--- config.mk ---
export PLATFORM = ihp-sg13g2
export DESIGN_NAME = paddle_motion_ctrl
export DESIGN_NICKNAME = d
export VERILOG_FILES = /design/src/rtl/paddle_motion_ctrl.sv
export SDC_FILE = /design/constraint.sdc
export NUM_CORES = 1
export LEC_CHECK = 0
export BUFFER_PORTS_ARGS = -buffer_cell sg13g2_buf_4
export CELL_PAD_IN_SITES_DETAIL_PLACEMENT = 0
export CELL_PAD_IN_SITES_GLOBAL_PLACEMENT = 2
export CORE_UTILIZATION = 35
export DETAILED_ROUTE_END_ITERATION = 6
export PLACE_DENSITY_LB_ADDON = 0.1
export SKIP_LAST_GASP = 1
export SLEW_MARGIN = 20
export SYNTH_ARGS = -nofsm -noshare
export SYNTH_HDL_FRONTEND = slang
export SYNTH_SLANG_ARGS = --single-unit
--- constraint.sdc ---
create_clock -name vga_clk -period 5.2 [get_ports vga_clk]
set_clock_uncertainty 0.1 [all_clocks]
set_input_delay 0.26 -clock vga_clk [delete_from_list [all_inputs] [get_ports vga_clk]]
set_output_delay 0.26 -clock vga_clk [all_outputs]
set_load 0.01 [all_outputs]
--- src/rtl/paddle_motion_ctrl.sv ---
// ---------------------------------------------------------------------------
// paddle_motion_ctrl
//   Per-frame motion sequencer for the left paddle. Arbitrates Y-motion
//   between keyboard (MANUAL) and a ball-tracking autopilot (AUTO), handles
//   pause (run low) and recenter requests, and clamps the paddle centre to
//   the legal play-field range. Everything advances only on frame_tick; the
//   results appear on the following cycle together with a one-cycle update.
//
//   Optional feature macro: PADDLE_CTRL_ACCEL_EN
//     Defined   : MANUAL keeps a saturating 4-bit hold counter of consecutive
//                 frames with the same key; the step doubles once hold >= 8.
//     Undefined : manual step is always STEP; no hold counter exists.
//
// Ports
//   vga_clk       in   clock
//   Reset_n       in   asynchronous active-low reset
//   frame_tick    in   one-cycle pulse per frame
//   run           in   game running; low pauses the paddle (IDLE)
//   recenter      in   one-cycle request to return the paddle to Y_CENTER
//   key_up        in   level, move up (decreasing Y)
//   key_down      in   level, move down (increasing Y)
//   ball_y[9:0]   in   ball centre Y
//   ball_valid    in   ball_y meaningful
//   paddle_y[9:0] out  paddle centre Y
//   paddle_motion out  two's-complement delta applied at the last update
//   paddle_size   out  constant P_SIZE (half-height)
//   mode[1:0]     out  0 IDLE, 1 MANUAL, 2 AUTO, 3 RECENTER
//   update        out  one-cycle pulse when paddle_y/paddle_motion are written
// ---------------------------------------------------------------------------
module paddle_motion_ctrl #(
    parameter int unsigned Y_CENTER    = 240,
    parameter int unsigned Y_MIN       = 0,
    parameter int unsigned Y_MAX       = 479,
    parameter int unsigned P_SIZE      = 80,
    parameter int unsigned STEP        = 2,
    parameter int unsigned AUTO_STEP   = 1,
    parameter int unsigned IDLE_FRAMES = 120,
    parameter int unsigned DEADBAND    = 4
) (
    input  logic       vga_clk,
    input  logic       Reset_n,
    input  logic       frame_tick,
    input  logic       run,
    input  logic       recenter,
    input  logic       key_up,
    input  logic       key_down,
    input  logic [9:0] ball_y,
    input  logic       ball_valid,
    output logic [9:0] paddle_y,
    output logic [9:0] paddle_motion,
    output logic [9:0] paddle_size,
    output logic [1:0] mode,
    output logic       update
);

    typedef enum logic [1:0] {
        ST_IDLE     = 2'd0,
        ST_MANUAL   = 2'd1,
        ST_AUTO     = 2'd2,
        ST_RECENTER = 2'd3
    } state_t;

    localparam int unsigned IW = $clog2(IDLE_FRAMES + 1);

    localparam logic signed [10:0] C_LO     = 11'(Y_MIN + P_SIZE);
    localparam logic signed [10:0] C_HI     = 11'(Y_MAX - P_SIZE);
    localparam logic signed [10:0] C_CENTER = 11'(Y_CENTER);
    localparam logic signed [10:0] C_STEP   = 11'(STEP);
    localparam logic signed [10:0] C_ASTEP  = 11'(AUTO_STEP);
    localparam logic        [10:0] C_STEP_U = 11'(STEP);
    localparam logic        [10:0] C_DBAND  = 11'(DEADBAND);

    function automatic logic [10:0] f_abs(input logic signed [10:0] v);
        return v[10] ? $unsigned(-v) : $unsigned(v);
    endfunction

    state_t          r_state;
    logic [9:0]      r_paddle_y;
    logic [9:0]      r_motion;
    logic            r_update;
    logic [IW-1:0]   r_idle_cnt;
    logic            r_pending;

    logic                w_key;
    logic                w_pend;
    logic signed [10:0]  w_y;
    logic signed [10:0]  w_ball_diff;
    logic signed [10:0]  w_ctr_diff;
    logic signed [10:0]  w_man_mag;
    logic signed [10:0]  w_man_delta;
    logic signed [10:0]  w_delta;
    logic signed [10:0]  w_sum;
    logic signed [10:0]  w_clamped;
    logic signed [10:0]  w_applied;
    logic [IW-1:0]       w_idle_inc;
    logic [IW-1:0]       w_idle_next;
    logic                w_pend_next;
    logic                w_snap;
    state_t              w_next_state;

    assign w_key       = key_up ^ key_down;
    // A request arriving while already recentering is dropped.
    assign w_pend      = r_pending | (recenter & (r_state != ST_RECENTER));
    assign w_y         = $signed({1'b0, r_paddle_y});
    assign w_ball_diff = $signed({1'b0, ball_y}) - w_y;
    assign w_ctr_diff  = C_CENTER - w_y;
    assign w_idle_inc  = r_idle_cnt + IW'(1);

`ifdef PADDLE_CTRL_ACCEL_EN
    logic       [3:0] r_hold;
    logic             r_last_up;
    logic             w_same;
    logic       [3:0] w_hold_next;

    // Hold only continues while still in MANUAL with the same key as last frame.
    assign w_same      = (r_state == ST_MANUAL) && (r_hold != 4'd0) && (r_last_up == key_up);
    assign w_man_mag   = (w_same && (r_hold >= 4'd8)) ? (C_STEP + C_STEP) : C_STEP;
    assign w_hold_next = ((w_next_state == ST_MANUAL) && w_key) ?
                         (w_same ? ((r_hold == 4'd15) ? 4'd15 : r_hold + 4'd1) : 4'd1) :
                         4'd0;

    always_ff @(posedge vga_clk or negedge Reset_n) begin
        if (!Reset_n) begin
            r_hold    <= '0;
            r_last_up <= 1'b0;
        end else if (frame_tick) begin
            r_hold <= w_hold_next;
            if (w_key) begin
                r_last_up <= key_up;
            end
        end
    end
`else
    assign w_man_mag = C_STEP;
`endif

    assign w_man_delta = key_up ? -w_man_mag : w_man_mag;

    always_comb begin
        w_next_state = r_state;
        w_delta      = '0;
        w_snap       = 1'b0;
        w_idle_next  = '0;
        w_pend_next  = w_pend;
        w_sum        = '0;
        w_clamped    = '0;
        w_applied    = '0;

        if (!run) begin
            w_next_state = ST_IDLE;
        end else if (w_pend || (r_state == ST_RECENTER)) begin
            // Recenter step applies on the same frame the request is consumed.
            w_pend_next = 1'b0;
            if (f_abs(w_ctr_diff) <= C_STEP_U) begin
                w_snap       = 1'b1;
                w_next_state = ST_AUTO;
            end else begin
                w_next_state = ST_RECENTER;
                w_delta      = w_ctr_diff[10] ? -C_STEP : C_STEP;
            end
        end else begin
            case (r_state)
                ST_IDLE: begin
                    if (w_key) begin
                        w_next_state = ST_MANUAL;
                        w_delta      = w_man_delta;
                    end else begin
                        w_next_state = ST_AUTO;
                    end
                end
                ST_MANUAL: begin
                    if (w_key) begin
                        w_delta = w_man_delta;
                    end else if (w_idle_inc == IW'(IDLE_FRAMES)) begin
                        w_next_state = ST_AUTO;
                    end else begin
                        w_idle_next = w_idle_inc;
                    end
                end
                ST_AUTO: begin
                    if (w_key) begin
                        w_next_state = ST_MANUAL;
                        w_delta      = w_man_delta;
                    end else if (ball_valid && (f_abs(w_ball_diff) > C_DBAND)) begin
                        w_delta = w_ball_diff[10] ? -C_ASTEP : C_ASTEP;
                    end
                end
                default: begin
                    w_next_state = r_state;
                end
            endcase
        end

        w_sum = w_snap ? C_CENTER : (w_y + w_delta);
        if (w_sum < C_LO) begin
            w_clamped = C_LO;
        end else if (w_sum > C_HI) begin
            w_clamped = C_HI;
        end else begin
            w_clamped = w_sum;
        end
        // Report what actually moved, so a pinned paddle shows zero motion.
        w_applied = w_clamped - w_y;
    end

    always_ff @(posedge vga_clk or negedge Reset_n) begin
        if (!Reset_n) begin
            r_state    <= ST_IDLE;
            r_paddle_y <= 10'(Y_CENTER);
            r_motion   <= '0;
            r_update   <= 1'b0;
            r_idle_cnt <= '0;
            r_pending  <= 1'b0;
        end else begin
            r_update <= frame_tick;
            if (frame_tick) begin
                r_state    <= w_next_state;
                r_paddle_y <= 10'(w_clamped);
                r_motion   <= 10'(w_applied);
                r_idle_cnt <= w_idle_next;
                r_pending  <= w_pend_next;
            end else begin
                r_pending  <= w_pend;
            end
        end
    end

    assign paddle_y      = r_paddle_y;
    assign paddle_motion = r_motion;
    assign paddle_size   = 10'(P_SIZE);
    assign mode          = r_state;
    assign update        = r_update;

endmodule
==> results of run 1 <==
==> final cells by class <==
cell class / instances / area, µm² / share of cell area
Clock inverter: 2 / 10.9 / 0.00158
Clock buffer: 9 / 131 / 0.0190
Multi-Input combinational cell: 420 / 4250 / 0.618
Inverter: 21 / 122 / 0.0177
Timing Repair Buffer: 73 / 813 / 0.118
Sequential cell: 30 / 1470 / 0.214
Tie cell: 11 / 79.8 / 0.0116
==> state kept, by name, indices dropped and copies added, names as in the netlist <==
signal and flops:
mode 2, paddle_motion 10, paddle_y 9, r_idle_cnt 7
r_pending 1, update 1
==> layout by cell type, fill, tap and decap left out, types with 19 or more instances in the layout <==
cell type  instances
nand3_1           30
buf_4             48
a21oi_1           42
inv_1             21
nor2_1            38
nand2_1           61
and2_1            19
buf_1             34
xnor2_1           23
o21ai_1           38
dfrbpq_1          30
==> final timing paths <==
kind | to
setup / recovery | paddle_motion[7]$_DFFE_PN0P_
hold / removal | update$_DFF_PN0_
setup reg to reg | paddle_motion[7]$_DFFE_PN0P_
hold reg to reg | paddle_motion[1]$_DFFE_PN0P_
max in group asynchronous | paddle_motion[8]$_DFFE_PN0P_
min in group asynchronous | paddle_y[2]$_DFFE_PN0P_
==> kinds of logic (layout without fill, tap and decap cells) <==
group / Yosys count / count (layout)
AOI/OAI and AO/OA: 130 / 130
xor gates and xnor gates: 29 / 29
buffers and inverters: 67 / 105
DFF: 30 / 30
muxes: 10 / 10
other: 2 / 11
and+or+nand+nor: 251 / 251
==> worst max-delay path, delay by kind of cell (launching register included) <==
| kind | cells | cell delay, ns |
|---|---|---|
| and+or+nand+nor | 8 | 1.57 |
| AOI/OAI and AO/OA | 7 | 1.28 |
| buffers and inverters | 4 | 0.68 |
| DFF | 1 | 0.19 |
==> power by group through the flow <==
stage | Combinational (mW) | Clock [mW] | Sequential (mW)
finish | 0.859 | 0.128 | 0.458
global route | 0.957 | 0.143 | 0.466
CTS | 0.859 | 0.132 | 0.460
detailed placement | 0.855 | 0 | 0.463
global placement | 0.865 | 0 | 0.461
floorplan | 0.645 | 0 | 0.448
==> per-layer routing <==
metal | up-vias | global-route usage | share of wire
Metal1 | 1920 | - | -
Metal2 | 1793 | 0.177 | 0.49
Metal3 | 79 | 0.124 | 0.48
Metal4 | 0 | 0.000318 | 0.025
Metal5 | - | 0 | 0
==> stage by stage <==
step | setup WS [ns] | cell area (µm²) | hold WS, ns | power [mW]
floorplan | 2.15 | 6390 | 0.192 | 1.09
global placement | 1.32 | 6730 | 0.189 | 1.33
detailed placement | 1.25 | 6730 | 0.189 | 1.32
CTS | 1.22 | 6870 | 0.0369 | 1.45
global route | 0.784 | 6870 | 0.0181 | 1.57
finish | 1.24 | 6870 | 0.0470 | 1.45
==> summary.md, run 1 <==
| Metric | Value |
|---|---|
| Combinational power share | 0.594 |
| Leakage | 696 nW |
| CP dominant cell by count | buf_1 |
| Row count | 35 |
| Worst Hold Depth | 1 |
| Compound-Gate Fraction of Synth Area | 0.218 |
| Worst setup path start | paddle_y[1]$_DFFE_PN0P_ |
| Final Non-Filler Cells | 566 |
| Well tap count | 0 |
| Pins over their fanout limit | 0 |
| H-tree Lvls | 3 |
| Min Tclk post-route | 3.96 ns |
| Post-synthesis mux area share | 0.0287 |
| FILL cells | 1,201 |
| Sequential area share after synthesis | 0.232 |
| CTS tree | built |
| Clock sinks | 30 |
| Kind of critical path | register to register |
| Starting Density | 0.357 |
| Gr ovfl total | 0 |
| CTS resizes | 0 |
| Initial antenna violation count | 0 |
| Clock power frac | 0.089 |
| CP startpoint kind | register |
| Wire length on Metal2 | between 7 and 8 mm |
| Hold Crit Class | input port to register |
| Mapped Cells | 519 |
| Vias per Instance | 6.70 |
| Pwr dens | ~210 nW/µm² |
| Final RePlAce weighted congestion | 0.496 |
| Detail-routed net length per standard cell | 27.1 µm |
| Final TNS setup | 0 ns |
| Top FF cell, synth | dfrbpq_1 |
| Headroom to the max-slew limit | 0.795 |
| Warnings, synthesis | 1 |
| Final Net Count | just under 600 |
| Drt pass-1 iters | 4 |
| Metal3 Routed Length | 7.37 mm |
| Slowest-stage cell, CP | a221oi_1 |
| Pins Over Slew Limit | 0 |
| Maximum fanout along the worst path | 8 |
| Largest net degree at the start of global routing | 9 |
| Die H | 169 µm |
| Total Wirelength | 15.3 mm |
| Placeable Area | 17,700 µm² |
| Clock-pin slew on the worst setup and hold paths | 0.04 ns |
| Synth unique cells | 38 |
| Synth Area per Inst | between 10 and 15 µm² |
| Hold Path Origin | frame_tick |
| Switching pwr | about 0.61 mW |
| Net Sw Frac | 0.420 |
| Worst VDD drop | 2.29 mV |
| Worst Path Required | 5.19 ns |
| I/O Pins | between 50 and 60 |
| Root buffer cell | buf_4 |
| Port bufs | 39 |
| Layout area overhead | 8.63% |
| Flop pwr share | 0.317 |
| Most instantiated library cell after synthesis | nand2_1 |
| Arrival @ worst endpoint | 3.95 ns |
| RSZ-0062 raised after global routing | false |
| CTS max path bufs | 2 |
| Die width | 169 µm |
| Worst R2R Start | paddle_y[1]$_DFFE_PN0P_ |
| Worst skew pair latency | between 0.2 and 0.25 ns |
| #FFs+latches synth | 30 |
| Largest cells by area after synthesis | dfrbpq_1, nand2_1, a21oi_1 |
| Final worst path period share | 0.761 |
| Die area | 28,700 µm² |
| WL Metal4 | 386 µm |
| Worst Max-Slew Pin Slew | between 0.5 and 0.6 ns |
| Share of the synthesized area in the top cell type | 0.232 |
| Diodes inserted | 0 |
| Total global-route track usage | 0.0740 |
| Via count | 3,792 |
| DRC viols | 0 |
| Placed insts | 555 |
| Final Hold Violating Endpoints | 0 |
| Post-route core utilization | 0.388 |
| Status | finished clean |
| DR iter-0 viols | 241 |
| Top cells by count, synth | nand2_1, a21oi_1, nor2_1, o21ai_1 |
| ANT nets after route | 0 |
| Vias in the first global route | around 3.8k |
| Post-CTS Hold Fix Bufs | 0 |
| Crit-path max cell delay | 0.43 ns |
| Worst setup EP type | register |
| Final setup viols | 0 |
| Internal power | roughly 0.84 mW |
| Most area-hungry cell type in the Yosys netlist | dfrbpq_1 |
| Share of cells above drive strength 1 | 0.0989 |
| Final HPWL DP | 12.5 mm |
| Total CTS buffers | 9 |
| R2R cell count | 19 |
| Post-Syn Area | 6330 µm² |
| Reg2Reg Setup Slack | approximately 1.2 ns |
| Simple-gate share of the synthesized area | 0.358 |
| Post-CTS setup buffers | 0 |
| Largest family of logic cells by synthesized area | simple AND/OR/NAND/NOR gates |
| Max-cap viol count | 0 |
| Critical-path cell list | buf_1 -> inv_2 -> a221oi_1 -> or3_1 -> a21oi_1 -> nor4_1 -> nor4_1 -> or4_1 -> a221oi_1 -> buf_1 -> a21oi_1 -> a21oi_2 -> nor2_2 -> buf_1 -> nor4_2 -> or2_1 -> nand4_1 -> o21ai_1 -> a22oi_1 |
| FMAX | between 0.2 and 0.3 GHz |
| First-pass GRT wire length | ~24 mm |
| Xor/xnor share of the synthesized area | 0.0665 |
No activity file was read; power rests on OpenSTA's default activity.
==> inputs of run 2 (changes only) <==
--- a/config.mk
+++ b/config.mk
@@ -8,7 +8,7 @@
 export BUFFER_PORTS_ARGS = -buffer_cell sg13g2_buf_4
 export CELL_PAD_IN_SITES_DETAIL_PLACEMENT = 0
 export CELL_PAD_IN_SITES_GLOBAL_PLACEMENT = 2
-export CORE_UTILIZATION = 35
+export CORE_UTILIZATION = 33
 export DETAILED_ROUTE_END_ITERATION = 6
 export PLACE_DENSITY_LB_ADDON = 0.1
 export SKIP_LAST_GASP = 1
==> constraint.sdc (replaced) <==
create_clock -name vga_clk -period 3.4 [get_ports vga_clk]
set_clock_uncertainty 0.1 [all_clocks]
set_input_delay 0.17 -clock vga_clk [delete_from_list [all_inputs] [get_ports vga_clk]]
set_output_delay 0.17 -clock vga_clk [all_outputs]
set_load 0.01 [all_outputs]
==> run 2 against run 1 <==
Die area up 4.8%; first-iteration DRC count is 1.7% lower; combinational power grew 71%; worst setup slack got worse by 1.1 ns; clock power up 55%; register-to-register slack worse by 1.1 ns; final cell count rose by 11%; sequential share of layout area fell by 1.5 points; sequential power is 52% higher; highest routed layer unchanged.
==> summary.md, run 2 (synthesized netlist as in run 1, its figures left out) <==
| Metric | Value |
|---|---|
| Status | finished clean (unchanged) |
| First-pass GRT wire length | 26.4 mm (was 24.2 mm) |
| Net Sw Frac | 0.420 (about the same) |
| Worst R2R Start | paddle_y[3]$_DFFE_PN0P_ (was paddle_y[1]$_DFFE_PN0P_) |
| Total Wirelength | 17.0 mm (was 15.3 mm) |
| CP startpoint kind | register (unchanged) |
| FMAX | 0.310 GHz (was 0.253 GHz) |
| Worst Max-Slew Pin Slew | 0.328 ns (was 0.515 ns) |
| Total global-route track usage | 0.0756 (was 0.0740) |
| Worst VDD drop | 9.60 mV (was 2.29 mV) |
| Vias per Instance | 6.27 (was 6.70) |
| Final HPWL DP | 13.7 mm (was 12.5 mm) |
| Final instance area | 7430 µm² (was 6870 µm²) |
| Min Tclk post-route | 3.23 ns (was 3.96 ns) |
| Initial antenna violation count | 0 (unchanged) |
| Flop pwr share | 0.295 (was 0.317) |
| Final Hold Violating Endpoints | 0 (unchanged) |
| Root buffer cell | buf_4 (unchanged) |
| Placed inst area | 6970 µm² (was 6730 µm²) |
| FILL cells | 1,290 (was 1,201) |
| CTS tree | built (unchanged) |
| Final worst path period share | 0.950 (was 0.761) |
| Leakage | 724 nW (was 696 nW) |
| Max-cap viol count | 0 (unchanged) |
| Diodes inserted | 0 (unchanged) |
| Total CTS buffers | 9 (unchanged) |
| RSZ-0062 raised after global routing | true (was false) |
| Die width | 173 µm (was 169 µm) |
| Hold Crit Class | input port to async pin (was input port to register) |
| Post-route core utilization | 0.397 (was 0.388) |
| H-tree Lvls | 3 (unchanged) |
| Maximum fanout along the worst path | 7 (was 8) |
| Clock-pin slew on the worst setup and hold paths | 0.04 ns (about the same) |
| R2R cell count | 22 (was 19) |
| Clock power frac | 0.084 (was 0.089) |
| Final TNS setup | 0 ns (unchanged) |
| Pwr dens | 318 nW/µm² (was 210 nW/µm²) |
| Worst setup EP type | register (unchanged) |
| Final Net Count | 648 (was 584) |
| DRC viols | 0 (unchanged) |
| Worst Path Required | 3.41 ns (was 5.19 ns) |
| Via count | 3,947 (was 3,792) |
| Die H | 173 µm (was 169 µm) |
| Headroom to the max-slew limit | 0.869 (was 0.795) |
| Port bufs | 39 (unchanged) |
| CTS max path bufs | 2 (unchanged) |
| DR iter-0 viols | 237 (was 241) |
| Largest net degree at the start of global routing | 9 (unchanged) |
| Kind of critical path | register to register (unchanged) |
| Layout area overhead | 17.5% (was 8.63%) |
| Row count | 36 (was 35) |
| Most frequent cells in the layout | buf_1, nand2_1, buf_4 (was nand2_1, buf_4, a21oi_1) |
| Internal power | 1.37 mW (was 0.838 mW) |
| Drt pass-1 iters | 5 (was 4) |
| ANT nets after route | 0 (unchanged) |
| Worst skew pair latency | 0.23 ns (was 0.24 ns) |
| Clock sinks | 30 (unchanged) |
| Grt Metal3 use | 0.124 (about the same) |
| Placeable Area | 18,700 µm² (was 17,700 µm²) |
| Switching pwr | 0.994 mW (was 0.607 mW) |
| Pins over their fanout limit | 0 (unchanged) |
| Number of flip-flops in the largest register | 10 (unchanged) |
| Detail-routed net length per standard cell | 27.0 µm (was 27.1 µm) |
| Starting Density | 0.338 (was 0.357) |
| Die area | 30,100 µm² (was 28,700 µm²) |
| Vias in the first global route | 4,040 (was 3,831) |
| Metal4 usage | 0.00164 (was 0.000318) |
| Final setup viols | 0 (unchanged) |
| Final RePlAce weighted congestion | 0.489 (was 0.496) |
| Share of cells above drive strength 1 | 0.133 (was 0.0989) |
| I/O Pins | 51 (unchanged) |
| Reg2Reg Setup Slack | 0.17 ns (was 1.24 ns) |
| Arrival @ worst endpoint | 3.24 ns (was 3.95 ns) |
| Hold slack final | 0.0284 ns (was 0.0470 ns) |
| Well tap count | 0 (unchanged) |
| R2r endpoint | paddle_motion[6]$_DFFE_PN0P_ (was paddle_motion[7]$_DFFE_PN0P_) |
| Pins Over Slew Limit | 0 (unchanged) |
| Combinational power share | 0.621 (was 0.594) |
| Grt peak-use layer | Metal2 (unchanged) |
| Commonest non-fill, non-tap cell in the layout | buf_1 (was nand2_1) |
| Gr ovfl total | 0 (unchanged) |
| Metal2 Resource Use GR | 0.183 (was 0.177) |
[run 2: cell types whose count changed in the layout (fill, tap and decap cells not counted), sizes merged]
cell | previous run | this run
dlygate4sd3 | 0 | 1
buf | 82 | 145
[run 2: power groups by stage]
stage,Clock (mW),Sequential (mW),Combinational (mW)
after global routing,0.219,0.710,1.62
after floorplan,0,0.686,0.986
final,0.198,0.698,1.47
after detailed placement,0,0.700,1.39
after global placement,0,0.698,1.39
after CTS,0.205,0.696,1.39
[run 2: layout make-up]
type	instances	area, µm²	share of cell area
sequential	30	1480	0.199
clock buffer	9	131	0.0176
clock inverter	2	10.9	0.00146
multi-input combinational	420	4300	0.578
tie	11	79.8	0.0107
inverter	21	122	0.0164
timing repair buffer	137	1310	0.176
[run 2: what timing repair did]
| item | CTS | global route |
|---|---|---|
| resized for setup | 0 | 20 |
| hold buffers | 1 | 0 |
| setup buffers | 1 | 30 |
| hold endpoints to repair | 1 | 0 |
| endpoints found under the setup margin | 1 | 13 |
| pin swaps | 1 | 18 |
[run 2: how the worst max path moves through the flow]
| stage | startpoint | endpoint | slack [ns] | cells past startpoint |
|---|---|---|---|---|
| floorplan | paddle_y[2]$_DFFE_PN0P_ | paddle_motion[6]$_DFFE_PN0P_ | 0.35 | 21 |
| global placement | paddle_y[1]$_DFFE_PN0P_ | paddle_motion[6]$_DFFE_PN0P_ | -0.003 | 20 |
| detailed placement | paddle_y[0]$_DFFE_PN0P_ | paddle_motion[6]$_DFFE_PN0P_ | 0.01 | 20 |
| CTS | paddle_y[2]$_DFFE_PN0P_ | paddle_motion[6]$_DFFE_PN0P_ | 0.02 | 20 |
| global route | paddle_y[3]$_DFFE_PN0P_ | paddle_motion[5]$_DFFE_PN0P_ | -0.04 | 21 |
| finish | paddle_y[3]$_DFFE_PN0P_ | paddle_motion[6]$_DFFE_PN0P_ | 0.17 | 22 |
[run 2: per-stage QoR]
stage	instances	worst slack (ns)	power, mW
final	630	0.169	2.37
after floorplan	528	0.351	1.67
after detailed placement	587	0.0147	2.09
after global placement	587	-0.00296	2.09
after CTS	600	0.0216	2.30
after global routing	630	-0.0432	2.55
[run 2: routing by layer]
metal	routed length, µm	part of all wire
Metal5	0	0
Metal2	8690	0.51
Metal4	444	0.026
Metal3	7870	0.46
[run 2: worst max-delay path: stages, from the launching register on]
cell and delay [ns]:
dfrbpq_2 0.22, nand2b_1 0.09, nand3_1 0.12, or3_1 0.18, buf_2 0.10, a221oi_1 0.19, a221oi_1 0.15, buf_1 0.11
nor4_2 0.16, a21o_1 0.14, a221oi_1 0.09, buf_2 0.14, buf_2 0.12, nor2b_1 0.08, or3_1 0.15, nand4_1 0.04
buf_2 0.10, buf_2 0.10, a21o_1 0.14, nand4_1 0.18, and2_1 0.15, a221oi_1 0.15, o21ai_1 0.09
